<file path="config.mk">
export PLATFORM = asap7
export DESIGN_NAME = load_store_unit_flat
export DESIGN_NICKNAME = d
export VERILOG_FILES = /design/src/rtl/load_store_unit_if.sv /design/src/rtl/load_store_unit.sv /design/src/flat_wrapper.sv
export SDC_FILE = /design/constraint.sdc
export NUM_CORES = 1
export LEC_CHECK = 0
export ABC_CLOCK_PERIOD_IN_PS = 390
export BUFFER_PORTS_ARGS = -buffer_cell BUFx2_ASAP7_75t_R
export CORE_MARGIN = 1
export CORE_UTILIZATION = 50
export CORNER = BC
export DETAILED_ROUTE_END_ITERATION = 8
export HOLD_SLACK_MARGIN = 6.0
export MAX_ROUTING_LAYER = M5
export PLACE_DENSITY = 0.81
export SLEW_MARGIN = 20
export SYNTH_ARGS = -nofsm -noshare
export SYNTH_HDL_FRONTEND = slang
export SYNTH_SLANG_ARGS = --single-unit
</file>
<file path="constraint.sdc">
# times in ps, capacitances in fF
create_clock -name clk -period 390 [get_ports clk]
set_input_delay 117 -clock clk [delete_from_list [all_inputs] [get_ports clk]]
set_output_delay 117 -clock clk [all_outputs]
set_load 2 [all_outputs]
</file>
<file path="src/rtl/load_store_unit_if.sv">
// Word-organised data-memory port: the load/store unit is the master, the data memory the slave.
interface load_store_unit_if;
    localparam int unsigned ADDR_W = 32;
    localparam int unsigned DATA_W = 32;
    localparam int unsigned BE_W   = DATA_W / 8;

    logic              dmem_req;
    logic              dmem_we;
    logic [BE_W-1:0]   dmem_be;
    logic [ADDR_W-1:0] dmem_addr;
    logic [DATA_W-1:0] dmem_wdata;
    logic              dmem_ready;
    logic [DATA_W-1:0] dmem_rdata;

    modport master (
        output dmem_req,
        output dmem_we,
        output dmem_be,
        output dmem_addr,
        output dmem_wdata,
        input  dmem_ready,
        input  dmem_rdata
    );

    modport slave (
        input  dmem_req,
        input  dmem_we,
        input  dmem_be,
        input  dmem_addr,
        input  dmem_wdata,
        output dmem_ready,
        output dmem_rdata
    );
endinterface

</file>
<file path="src/rtl/load_store_unit.sv">
// Load/store unit for the multicycle core: lane steering, load extension,
// alignment checks and a bus-timeout watchdog in front of a word-wide data memory.
module load_store_unit #(
    parameter int unsigned TIMEOUT_CYCLES = 15
) (
    input  logic        clk,
    input  logic        reset,
    input  logic        ctrl_mem_read,
    input  logic        ctrl_mem_write,
    input  logic [2:0]  funct3,
    input  logic [31:0] address,
    input  logic [31:0] write_data,
    output logic [31:0] read_data,
    output logic        stat_mem_read_done,
    output logic        stat_mem_write_done,
    output logic        stat_mem_fault,
    load_store_unit_if.master mem
);

    localparam int unsigned DATA_W = 32;
    localparam int unsigned ADDR_W = 32;
    localparam int unsigned BE_W   = DATA_W / 8;
    localparam int unsigned CNT_W  = 8;
    localparam logic [CNT_W-1:0] TIMEOUT_LIMIT = CNT_W'(TIMEOUT_CYCLES);

    localparam logic [2:0] F3_B  = 3'b000;
    localparam logic [2:0] F3_H  = 3'b001;
    localparam logic [2:0] F3_W  = 3'b010;
    localparam logic [2:0] F3_BU = 3'b100;
    localparam logic [2:0] F3_HU = 3'b101;

    typedef enum logic [2:0] {
        IDLE,
        REQ,
        DONE,
        FAULT,
        RELEASE
    } state_t;

    state_t state, state_next;

    logic [ADDR_W-1:0] addr_q, addr_next;
    logic [2:0]        f3_q, f3_next;
    logic [DATA_W-1:0] wdata_q, wdata_next;
    logic              store_q, store_next;
    logic [CNT_W-1:0]  cnt_q, cnt_next;

    logic [DATA_W-1:0] read_data_next;
    logic              read_done_next, write_done_next, fault_next;
    logic              req_next, we_next;
    logic [BE_W-1:0]   be_next;
    logic [ADDR_W-1:0] maddr_next;
    logic [DATA_W-1:0] mwdata_next;

    // Funct3 legality plus natural alignment of the byte offset.
    function automatic logic access_ok(input logic is_store, input logic [2:0] f3,
                                       input logic [1:0] ofs);
        logic ok;
        unique case (f3)
            F3_B:    ok = 1'b1;
            F3_H:    ok = !ofs[0];
            F3_W:    ok = (ofs == 2'b00);
            F3_BU:   ok = !is_store;
            F3_HU:   ok = !is_store && !ofs[0];
            default: ok = 1'b0;
        endcase
        return ok;
    endfunction

    function automatic logic [BE_W-1:0] lane_be(input logic [2:0] f3, input logic [1:0] ofs);
        logic [BE_W-1:0] be;
        unique case (f3[1:0])
            2'b00:   be = BE_W'(4'b0001 << ofs);
            2'b01:   be = ofs[1] ? 4'b1100 : 4'b0011;
            default: be = 4'b1111;
        endcase
        return be;
    endfunction

    function automatic logic [DATA_W-1:0] lane_data(input logic [2:0] f3,
                                                    input logic [DATA_W-1:0] data);
        logic [DATA_W-1:0] d;
        unique case (f3[1:0])
            2'b00:   d = {4{data[7:0]}};
            2'b01:   d = {2{data[15:0]}};
            default: d = data;
        endcase
        return d;
    endfunction

    // Pick the addressed byte/halfword lane and extend it to a full word.
    function automatic logic [DATA_W-1:0] extend_load(input logic [2:0] f3, input logic [1:0] ofs,
                                                      input logic [DATA_W-1:0] word);
        logic [7:0]        b;
        logic [15:0]       h;
        logic [DATA_W-1:0] r;
        b = 8'(word >> {ofs, 3'b000});
        h = ofs[1] ? word[31:16] : word[15:0];
        unique case (f3)
            F3_B:    r = {{24{b[7]}}, b};
            F3_H:    r = {{16{h[15]}}, h};
            F3_BU:   r = {24'd0, b};
            F3_HU:   r = {16'd0, h};
            default: r = word;
        endcase
        return r;
    endfunction

    always_ff @(posedge clk) begin
        if (reset) begin
            state <= IDLE;
        end else begin
            state <= state_next;
        end
    end

    always_comb begin
        state_next      = state;
        addr_next       = addr_q;
        f3_next         = f3_q;
        wdata_next      = wdata_q;
        store_next      = store_q;
        cnt_next        = cnt_q;
        read_data_next  = read_data;
        req_next        = 1'b0;
        we_next         = 1'b0;
        be_next         = '0;
        maddr_next      = '0;
        mwdata_next     = '0;
        read_done_next  = 1'b0;
        write_done_next = 1'b0;
        fault_next      = 1'b0;

        unique case (state)
            IDLE: begin
                if (ctrl_mem_read || ctrl_mem_write) begin
                    addr_next  = address;
                    f3_next    = funct3;
                    wdata_next = write_data;
                    store_next = ctrl_mem_write;
                    if ((ctrl_mem_read && ctrl_mem_write) ||
                        !access_ok(ctrl_mem_write, funct3, address[1:0])) begin
                        state_next = FAULT;
                    end else begin
                        state_next = REQ;
                        cnt_next   = '0;
                    end
                end
            end
            REQ: begin
                if (mem.dmem_ready) begin
                    state_next = DONE;
                    if (!store_q) begin
                        read_data_next = extend_load(f3_q, addr_q[1:0], mem.dmem_rdata);
                    end
                end else if (cnt_q == TIMEOUT_LIMIT) begin
                    state_next = FAULT;
                end else begin
                    cnt_next = cnt_q + CNT_W'(1);
                end
            end
            DONE:    state_next = RELEASE;
            FAULT:   state_next = RELEASE;
            RELEASE: begin
                // Wait for the core to drop its registered control so it cannot re-trigger.
                if (!ctrl_mem_read && !ctrl_mem_write) begin
                    state_next = IDLE;
                end
            end
            default: state_next = IDLE;
        endcase

        // Bus outputs are registered from the next state so they stay stable across REQ.
        if (state_next == REQ) begin
            req_next    = 1'b1;
            we_next     = store_next;
            be_next     = lane_be(f3_next, addr_next[1:0]);
            maddr_next  = {addr_next[ADDR_W-1:2], 2'b00};
            mwdata_next = lane_data(f3_next, wdata_next);
        end
        read_done_next  = (state_next == DONE) && !store_next;
        write_done_next = (state_next == DONE) && store_next;
        fault_next      = (state_next == FAULT);
    end

    always_ff @(posedge clk) begin
        if (reset) begin
            addr_q              <= '0;
            f3_q                <= '0;
            wdata_q             <= '0;
            store_q             <= 1'b0;
            cnt_q               <= '0;
            read_data           <= '0;
            stat_mem_read_done  <= 1'b0;
            stat_mem_write_done <= 1'b0;
            stat_mem_fault      <= 1'b0;
            mem.dmem_req        <= 1'b0;
            mem.dmem_we         <= 1'b0;
            mem.dmem_be         <= '0;
            mem.dmem_addr       <= '0;
            mem.dmem_wdata      <= '0;
        end else begin
            addr_q              <= addr_next;
            f3_q                <= f3_next;
            wdata_q             <= wdata_next;
            store_q             <= store_next;
            cnt_q               <= cnt_next;
            read_data           <= read_data_next;
            stat_mem_read_done  <= read_done_next;
            stat_mem_write_done <= write_done_next;
            stat_mem_fault      <= fault_next;
            mem.dmem_req        <= req_next;
            mem.dmem_we         <= we_next;
            mem.dmem_be         <= be_next;
            mem.dmem_addr       <= maddr_next;
            mem.dmem_wdata      <= mwdata_next;
        end
    end

endmodule

</file>
<file path="src/flat_wrapper.sv">
// flat-port wrapper written by rule: the top's interface ports become plain ports
module load_store_unit_flat 
#(
    parameter int unsigned TIMEOUT_CYCLES = 15
)
  (clk, reset, ctrl_mem_read, ctrl_mem_write, funct3, address, write_data, read_data, stat_mem_read_done, stat_mem_write_done, stat_mem_fault, mem_dmem_req, mem_dmem_we, mem_dmem_be, mem_dmem_addr, mem_dmem_wdata, mem_dmem_ready, mem_dmem_rdata);
  load_store_unit_if mem_i ();
  input  logic clk;
  input  logic reset;
  input  logic ctrl_mem_read;
  input  logic ctrl_mem_write;
  input  logic [2:0] funct3;
  input  logic [31:0] address;
  input  logic [31:0] write_data;
  output logic [31:0] read_data;
  output logic stat_mem_read_done;
  output logic stat_mem_write_done;
  output logic stat_mem_fault;
  output wire logic [$bits(mem_i.dmem_req)-1:0] mem_dmem_req;
  output wire logic [$bits(mem_i.dmem_we)-1:0] mem_dmem_we;
  output wire logic [$bits(mem_i.dmem_be)-1:0] mem_dmem_be;
  output wire logic [$bits(mem_i.dmem_addr)-1:0] mem_dmem_addr;
  output wire logic [$bits(mem_i.dmem_wdata)-1:0] mem_dmem_wdata;
  input wire logic [$bits(mem_i.dmem_ready)-1:0] mem_dmem_ready;
  input wire logic [$bits(mem_i.dmem_rdata)-1:0] mem_dmem_rdata;
  assign mem_dmem_req = mem_i.dmem_req;
  assign mem_dmem_we = mem_i.dmem_we;
  assign mem_dmem_be = mem_i.dmem_be;
  assign mem_dmem_addr = mem_i.dmem_addr;
  assign mem_dmem_wdata = mem_i.dmem_wdata;
  assign mem_i.dmem_ready = mem_dmem_ready;
  assign mem_i.dmem_rdata = mem_dmem_rdata;
  load_store_unit #(.TIMEOUT_CYCLES(TIMEOUT_CYCLES)) u_core (.clk(clk), .reset(reset), .ctrl_mem_read(ctrl_mem_read), .ctrl_mem_write(ctrl_mem_write), .funct3(funct3), .address(address), .write_data(write_data), .read_data(read_data), .stat_mem_read_done(stat_mem_read_done), .stat_mem_write_done(stat_mem_write_done), .stat_mem_fault(stat_mem_fault), .mem(mem_i));
endmodule
</file>
==> results.py, run 1 <==
metrics = {
    "drt": {
        "routed_wl_mm": 2.44,
        "vias": 8228,
        "ant_nets": 0,
        "top_layer_used": "M5",
        "drt-pass1-iter-count": 4,
        "wl_m4_um": 275,
        "routedWlPerCell_um": 2.05,
        "drtIter0Drc": 162,
        "routed_via_density": 6.90,
        "wirelength_m2_um": 937,
        "route.m3.wl_mm": 1.11,
        "drc": 0,
    },
    "cells_and_area": {
        "synthToLayoutAreaGrowth_pct": 14.1,
        "utilization": 0.582,
        "layout-drive-gt1-share": 0.429,
        "final_net_count": 1170,
        "fin_area_um2": 139,
        "n_antenna_cell": 0,
    },
    "placement": {
        "place_congestion": 0.616,
        "dpl_cell_area_um2": 134,
        "dp_hpwl_mm": 1.79,
        "numPortBuffers": 206,
    },
    "timing": {
        "tightest_slew_ps": 117,
        "fin_crit_sh": 0.718,
        "setup_viol": 0,
        "hold_violations": 0,
        "finClkSkew_ps": 4.03,
        "hold_slack_ps": 40.9,
        "max_slew_margin": 0.634,
        "min_period_ps": 280,
        "fmax_mhz": 3570,
        "rsz0062_at_grt": "no",
        "slew_viol_final": 0,
        "tns_ps": 0,
    },
    "synth": {
        "netlist_area_um2": 122,
        "yosysWarnings": 1,
        "yosysTopAreaCellShare": 0.435,
        "yosys-top-cells-area": "DFFHQNx1 43%, OA211x2 6.1%, NAND2x1 5.6%",
        "synth_common_cells": "182 x DFFHQNx1, 130 x INVx1, 78 x NAND2x1, 64 x OA211x2, 58 x AO21x1",
        "ys_types": 39,
        "ys.flop_type": "DFFHQNx1",
        "yosys.area.top_type": "DFFHQNx1",
        "async_flop_share": 0,
        "ys_seq_area_frac": 0.435,
        "yosys_register_bits": 182,
        "yosys.cell_count.top_type": "DFFHQNx1",
        "avgSynthCellArea_um2": 0.133,
        "synth_cells": 919,
    },
    "clocking": {
        "clock_path_buffers": 2,
        "clk_latency_ps": 63,
        "postCtsResizedCells": 0,
        "htreeDepth": 4,
        "hold_buffers": 0,
        "cts_tree": "done",
        "root_buffer": "BUFx4",
        "cts_sinks": 182,
        "postCtsSetupRepairBufs": 0,
        "clk_pin_slew_ps": 14,
        "cts_buffers": 17,
    },
    "global_routing": {
        "grt_overflow": 0,
        "grt_util_all_layers": 0.124,
        "grt_max_degree": 68,
        "grt_pass1_vias": 7667,
        "grt_pass1_wl_mm": 3.78,
    },
    "power_and_ir_drop": {
        "power.density_mw_per_mm2": 15900,
        "vdd_drop_max_mv": 5.25,
        "p_total_mw": 2.22,
        "power_leakage_nw": 87.9,
    },
    "floorplan": {
        "start_util": 0.510,
        "pin_count": 209,
        "die_y_um": 17.6,
        "die_w_um": 17.6,
        "die-area_um2": 311,
        "coreArea_um2": 239,
        "num_rows": 57,
    },
    "worst_setup_path": {
        "crit_path_frequent_cell": "AND2x4",
        "slowest_stage": "AOI22x1",
        "ff2ff_path_depth": 6,
        "path_class": "in2reg",
        "crit_path_max_incr_delay_ps": 46,
        "crit_chain": "BUFx2 -> OR2x2 -> AND2x4 -> AOI22x1 -> AND2x2 -> BUFx6f -> AND2x4",
        "crit_path_end_kind": "flop",
        "cp.required_ps": 441,
        "cp-start-kind": "primary input",
        "arrival_ps": 331,
        "critPathMaxFanout": 30,
    },
    "min_path": {
        "hp-class": "reg2reg",
        "min_path_cells": 1,
    },
    "status": {
        "status": "finished, final reports clean",
    },
    "job": {
        "drv_cap": 0,
    },
}
cell type report:
class,instances,area [um2]
clock buffers,25,4.97
clock inverters,6,0.612
fillers,1227,100
inverters,133,5.86
multi-input cells,511,54.7
flip-flops and latches,182,53.1
well taps,114,3.32
tie cells,2,0.0875
repair buffers,219,16.6
worst paths after layout:
check	endpoint	slack, ps	startpoint
setup / recovery	u_core.mem.dmem_addr[19]$_SDFF_PP0_	110	ctrl_mem_write
hold / removal	u_core.read_data[7]$_SDFFE_PP0P_	41	u_core.read_data[7]$_SDFFE_PP0P_
setup reg to reg	u_core.mem.dmem_addr[19]$_SDFF_PP0_	119	u_core.state[1]$_SDFF_PP0_
hold reg to reg	u_core.read_data[7]$_SDFFE_PP0P_	41	u_core.read_data[7]$_SDFFE_PP0P_
worst max-delay path, delay by kind of cell:
family / cells / cell delay, ps
AND/OR/NAND/NOR: 4 / 112
buffers and inverters: 2 / 37
AO/OA/AOI/OAI: 1 / 46
sequential cells by signal (all words and copies together) (netlist names):
register / flops
u_core.addr_q: 32
u_core.mem.dmem_wdata: 32
u_core.read_data: 32
u_core.wdata_q: 32
u_core.mem.dmem_addr: 30
u_core.cnt_q: 8
u_core.mem.dmem_be: 4
u_core.f3_q: 3
u_core.state: 3
u_core.mem.dmem_req: 1
u_core.mem.dmem_we: 1
u_core.stat_mem_fault: 1
u_core.stat_mem_read_done: 1
u_core.stat_mem_write_done: 1
u_core.store_q: 1
routing by layer:
| layer | vias up | global-route usage |
|---|---|---|
| M5 | 0 | 0.0312 |
| M3 | 541 | 0.179 |
| M6 | 0 | - |
| M4 | 121 | 0.0318 |
| M1 | 3300 | - |
| M2 | 4266 | 0.224 |
| M7 | - | - |
power breakdown:
group          switching, mW  internal (mW)  total [mW]
clock                  0.271          0.363       0.634
sequential            0.0516          0.861       0.913
combinational          0.354          0.316       0.670
placed cells by master, fill, tap and decap left out, types with 9 or more instances in the layout:
master      n
NAND2x1    78
OA21x2     48
BUFx10     16
OR2x2      12
AND2x2     48
AOI221x1   23
OA211x2    64
BUFx3      11
AO21x1     58
AND3x1     24
INVx1     130
BUFx2     206
AND2x4     31
AOI21x1    24
NOR2x1     38
OR3x1      15
DFFHQNx1  182
OR4x1       9
per-stage QoR:
step | instances | setup slack, ps
finish | 1192 | 110
global placement | 1161 | 49.1
global route | 1192 | 105
CTS | 1192 | 115
floorplan | 920 | 130
detailed placement | 1161 | 47.0
logic make-up after synthesis:
| family | synth area share |
|---|---|
| flip-flops | 0.435 |
| AO/OA/AOI/OAI | 0.233 |
| AND/OR/NAND/NOR | 0.215 |
| other | 0.000358 |
| buffers and inverters | 0.116 |
Power figures use the tool's default switching activity.
==> run 2: changes to the inputs <==
ABC_CLOCK_PERIOD_IN_PS = 280   (was 390)
clock period = 280 ps   (was 390 ps; I/O delays follow)
==> run 2 against run 1 <==
Final area up 1.7%. Clock-buffer cell count fell by 2. Register-to-register slack got worse by 83 ps. Largest cell class unchanged.
==> results.py, run 2 (synthesis results as in run 1) <==
metrics = {
    "worst_setup_path": {
        "cp-start-kind": "flop",
        "path_buf_inv": 1,
        "r2r_start": "u_core.state[1]$_SDFF_PP0_",
        "path_class": "reg2reg",
        "crit_path_max_incr_delay_ps": 55,
        "critPathMaxFanout": 22,
        "crit_path_end_kind": "flop",
        "cp_top_family": "simple AND/OR/NAND/NOR gates",
        "cp.required_ps": 333,
        "arrival_ps": 297,
        "crit_chain": "AND3x4 -> AND2x4 -> AOI22x1 -> BUFx3 -> AND2x2 -> AO32x1",
        "crit_start": "u_core.state[1]$_SDFF_PP0_",
        "slowest_stage": "DFFHQNx1",
    },
    "cells_and_area": {
        "layout-drive-gt1-share": 0.438,
        "layout_commonest_cell": "BUFx2",
        "final_net_count": 1186,
        "fin_cells": 1209,
        "n_antenna_cell": 0,
        "synthToLayoutAreaGrowth_pct": 16.0,
        "final_cell_mix": "207 x BUFx2, 182 x DFFHQNx1, 130 x INVx1, 78 x NAND2x1, 64 x OA211x2",
    },
    "drt": {
        "drtIter0Drc": 220,
        "wirelength_m2_um": 949,
        "top_layer_used": "M5",
        "drc": 0,
        "ant_nets": 0,
        "routedWlPerCell_um": 2.04,
        "route.m3.wl_mm": 1.11,
        "routed_wl_mm": 2.47,
        "drt-pass1-iter-count": 4,
        "vias": 8321,
        "wl_m4_um": 279,
        "routed_via_density": 6.88,
    },
    "timing": {
        "rsz0062_at_grt": "no",
        "tns_ps": 0,
        "fmax_mhz": 4100,
        "fin_crit_sh": 0.871,
        "max_slew_margin": 0.740,
        "setup_slack_ps": 36.1,
        "setup_viol": 0,
        "tightest_slew_ps": 83.2,
        "slew_viol_final": 0,
        "hold_slack_ps": 36.9,
        "finClkSkew_ps": 5.14,
        "hold_violations": 0,
        "min_period_ps": 244,
    },
    "min_path": {
        "hp-start": "mem_dmem_ready",
        "hp-class": "in2reg",
    },
    "global_routing": {
        "grt_pass1_wl_mm": 3.87,
        "grt_overflow": 0,
        "grt_pass1_vias": 8028,
        "grt_util_all_layers": 0.126,
        "grt_max_degree": 68,
    },
    "clocking": {
        "clk_latency_ps": 64,
        "hold_buffers": 0,
        "cts_buffers": 17,
        "postCtsResizedCells": 0,
        "clock_path_buffers": 2,
        "cts_tree": "done",
        "postCtsSetupRepairBufs": 0,
        "clk_pin_slew_ps": 13,
        "htreeDepth": 4,
        "root_buffer": "BUFx4",
        "cts_sinks": 182,
    },
    "power_and_ir_drop": {
        "power.density_mw_per_mm2": 22200,
        "vdd_drop_max_mv": 7.01,
        "power_leakage_nw": 89.5,
        "p_total_mw": 3.14,
    },
    "floorplan": {
        "die-area_um2": 311,
        "die_y_um": 17.6,
        "start_util": 0.510,
        "coreArea_um2": 239,
        "die_w_um": 17.6,
        "num_rows": 57,
        "pin_count": 209,
    },
    "placement": {
        "pre_cts_ws_ps": 13.3,
        "dp_hpwl_mm": 1.83,
        "place_inst": 1177,
        "place_congestion": 0.605,
        "numPortBuffers": 206,
    },
    "job": {
        "drv_cap": 0,
    },
    "status": {
        "status": "finished, final reports clean",
    },
}
==> run 2: changes by cell type in the layout (fill, tap and decap cells not counted), sizes merged <==
| cell | before | now |
|---|---|---|
| CKINVDC | 0 | 3 |
| BUF | 244 | 258 |
==> run 2: area by class of cell <==
| class | count | area (um2) |
|---|---|---|
| tie | 2 | 0.0875 |
| tap | 114 | 3.32 |
| multi-input combinational | 511 | 54.7 |
| clock buffer | 23 | 4.90 |
| fill | 1189 | 97.8 |
| clock inverter | 9 | 1.50 |
| timing repair buffer | 235 | 18.1 |
| inverter | 133 | 5.86 |
| sequential | 182 | 53.1 |
==> run 2: layer usage <==
| metal | vias to the layer above | track usage |
|---|---|---|
| M1 | 3333 | - |
| M2 | 4276 | 0.230 |
| M3 | 596 | 0.184 |
| M4 | 116 | 0.0295 |
| M5 | 0 | 0.0324 |
| M6 | 0 | - |
| M7 | - | - |
==> run 2: path summary, 6_finish.rpt <==
check                                     endpoint  slack [ps]  cells after the start
max                   u_core.cnt_q[7]$_SDFFE_PP0P_          36                      6
max reg2reg           u_core.cnt_q[7]$_SDFFE_PP0P_          36                      6
min          u_core.stat_mem_write_done$_SDFF_PP0_          37                      2
min reg2reg      u_core.read_data[30]$_SDFFE_PP0P_          43                      1
==> run 2: metrics by stage <==
step                      utilization  area [um2]
after floorplan                     -         122
after global placement          0.565         135
after detailed placement        0.565         135
after CTS                       0.591         142
after global routing            0.591         142
final                           0.591         142
==> run 2: report_power, final <==
part	internal, mW	leakage, nW	switching, mW
sequential	1.20	29.7	0.0658
clock	0.517	5.40	0.397
combinational	0.454	54.5	0.507
total	2.17	89.5	0.971
==> run 3: changes to the inputs <==
CAP_MARGIN = 30   (was not set)
CORE_ASPECT_RATIO = 0.75   (was not set)
==> run 3 against run 2 <==
Critical path depth is the same. Clock power up 5.0%. Critical endpoint is now u_core.mem.dmem_wdata[12]$_SDFF_PP0_. Register-to-register slack better by 2 ps. Via count grew 0.55%. Global-route usage grew 0.12 points. Clock-buffer cell count rose by 1. Highest routed layer unchanged. Utilization up 0.21 points. Non-clock buffer count up 1. Final area down 0.26%. Final cell count shrank 1.4%. Largest cell class unchanged. Power increased by 1.9%. First-iteration DRC count down 27%.
==> results.py, run 3 (synthesis results as in run 1) <==
metrics = {
    "power_and_ir_drop": {
        "power_leakage_nw": 90.2,
        "power.density_mw_per_mm2": 22700,
        "vdd_drop_max_mv": 8.13,
    },
    "drt": {
        "top_layer_used": "M5",
        "routedWlPerCell_um": 2.13,
        "routed_wl_mm": 2.54,
        "routed_via_density": 7.02,
        "route.m3.wl_mm": 1.08,
        "vias": 8367,
        "wl_m4_um": 290,
        "drtIter0Drc": 160,
        "wirelength_m2_mm": 1.06,
        "drc": 0,
        "drt-pass1-iter-count": 4,
        "ant_nets": 0,
    },
    "min_path": {
        "hp-class": "in2reg",
    },
    "clocking": {
        "cts_tree": "done",
        "postCtsSetupRepairBufs": 0,
        "hold_buffers": 0,
        "clock_path_buffers": 2,
        "clk_pin_slew_ps": 14,
        "clk_latency_ps": 68,
        "postCtsResizedCells": 0,
        "cts_sinks": 182,
        "cts_buffers": 17,
        "htreeDepth": 4,
        "root_buffer": "BUFx4",
    },
    "placement": {
        "numPortBuffers": 206,
        "pre_cts_ws_ps": 17.9,
        "dpl_cell_area_um2": 135,
        "place_congestion": 0.596,
        "dp_hpwl_mm": 1.87,
        "place_inst": 1162,
    },
    "timing": {
        "max_slew_margin": 0.707,
        "setup_slack_ps": 38.4,
        "fmax_mhz": 4140,
        "tns_ps": 0,
        "finClkSkew_ps": 10.7,
        "hold_violations": 0,
        "tightest_slew_ps": 93.8,
        "slew_viol_final": 0,
        "hold_slack_ps": 30.9,
        "fin_crit_sh": 0.863,
        "min_period_ps": 242,
        "rsz0062_at_grt": "no",
        "setup_viol": 0,
    },
    "floorplan": {
        "start_util": 0.513,
        "die-area_um2": 311,
        "pin_count": 209,
        "die_y_um": 15.5,
        "die_w_um": 20.0,
        "coreArea_um2": 238,
        "num_rows": 49,
    },
    "worst_setup_path": {
        "crit_path_end_kind": "flop",
        "arrival_ps": 302,
        "cp-start-kind": "flop",
        "path_class": "reg2reg",
        "critPathMaxFanout": 29,
        "cp.required_ps": 340,
    },
    "cells_and_area": {
        "fin_area_um2": 141,
        "synthToLayoutAreaGrowth_pct": 15.7,
        "fill_cells": 1247,
        "n_antenna_cell": 0,
        "final_net_count": 1187,
        "layout_commonest_cell": "BUFx2",
        "fin_cells": 1192,
        "layout-drive-gt1-share": 0.438,
        "final_cell_mix": "207 x BUFx2, 182 x DFFHQNx1, 130 x INVx1, 78 x NAND2x1, 64 x OA211x2",
    },
    "global_routing": {
        "grt_max_degree": 68,
        "grt_util_all_layers": 0.127,
        "grt_pass1_wl_mm": 3.95,
        "grt_pass1_vias": 7855,
        "grt_overflow": 0,
    },
    "job": {
        "drv_cap": 0,
    },
    "status": {
        "status": "finished, final reports clean",
    },
}
[run 3: worst paths after layout]
kind                            slack [ps]                        startpoint                                     to  cells past startpoint
worst max-delay path                    38        u_core.state[0]$_SDFF_PP0_   u_core.mem.dmem_wdata[12]$_SDFF_PP0_                      6
worst min-delay path                    31                    mem_dmem_ready  u_core.stat_mem_write_done$_SDFF_PP0_                      2
worst min register to register          41  u_core.read_data[7]$_SDFFE_PP0P_       u_core.read_data[7]$_SDFFE_PP0P_                      1
worst max register to register          38        u_core.state[0]$_SDFF_PP0_   u_core.mem.dmem_wdata[12]$_SDFF_PP0_                      6
[run 3: routing by layer]
metal,track usage,up-vias
M7,-,-
M6,-,0
M5,0.0299,0
M4,0.0395,118
M3,0.171,580
M2,0.242,4336
M1,-,3333
[run 3: critical path: stages, from the launching register on]
cell and delay (ps):
DFFHQNx1 57, AND3x4 37, AND2x4 27, AOI22x1 13, BUFx3 22, AND2x4 24
OA211x2 40
[run 3: power breakdown]
| part | switching [mW] | leakage [nW] | internal (mW) |
|---|---|---|---|
| sequential | 0.0663 | 29.7 | 1.20 |
| combinational | 0.513 | 54.7 | 0.461 |
| clock | 0.380 | 5.80 | 0.580 |
[run 3: final cells by class]
type	instances	area, um2	area share
Tie cell	2	0.0875	0.000620
Clock buffer	24	5.54	0.0392
Tap cell	98	2.86	0.0202
Sequential cell	182	53.1	0.376
Timing Repair Buffer	236	18.3	0.130
Clock inverter	6	0.758	0.00537
Inverter	133	5.86	0.0415
Multi-Input combinational cell	511	54.7	0.388
[run 3: stage by stage]
step	total power, mW	util
2_1_floorplan	2.14	-
3_3_place_gp	2.26	0.567
3_5_place_dp	2.27	0.567
4_1_cts	3.20	0.593
5_1_grt	3.28	0.593
6_report	3.20	0.593
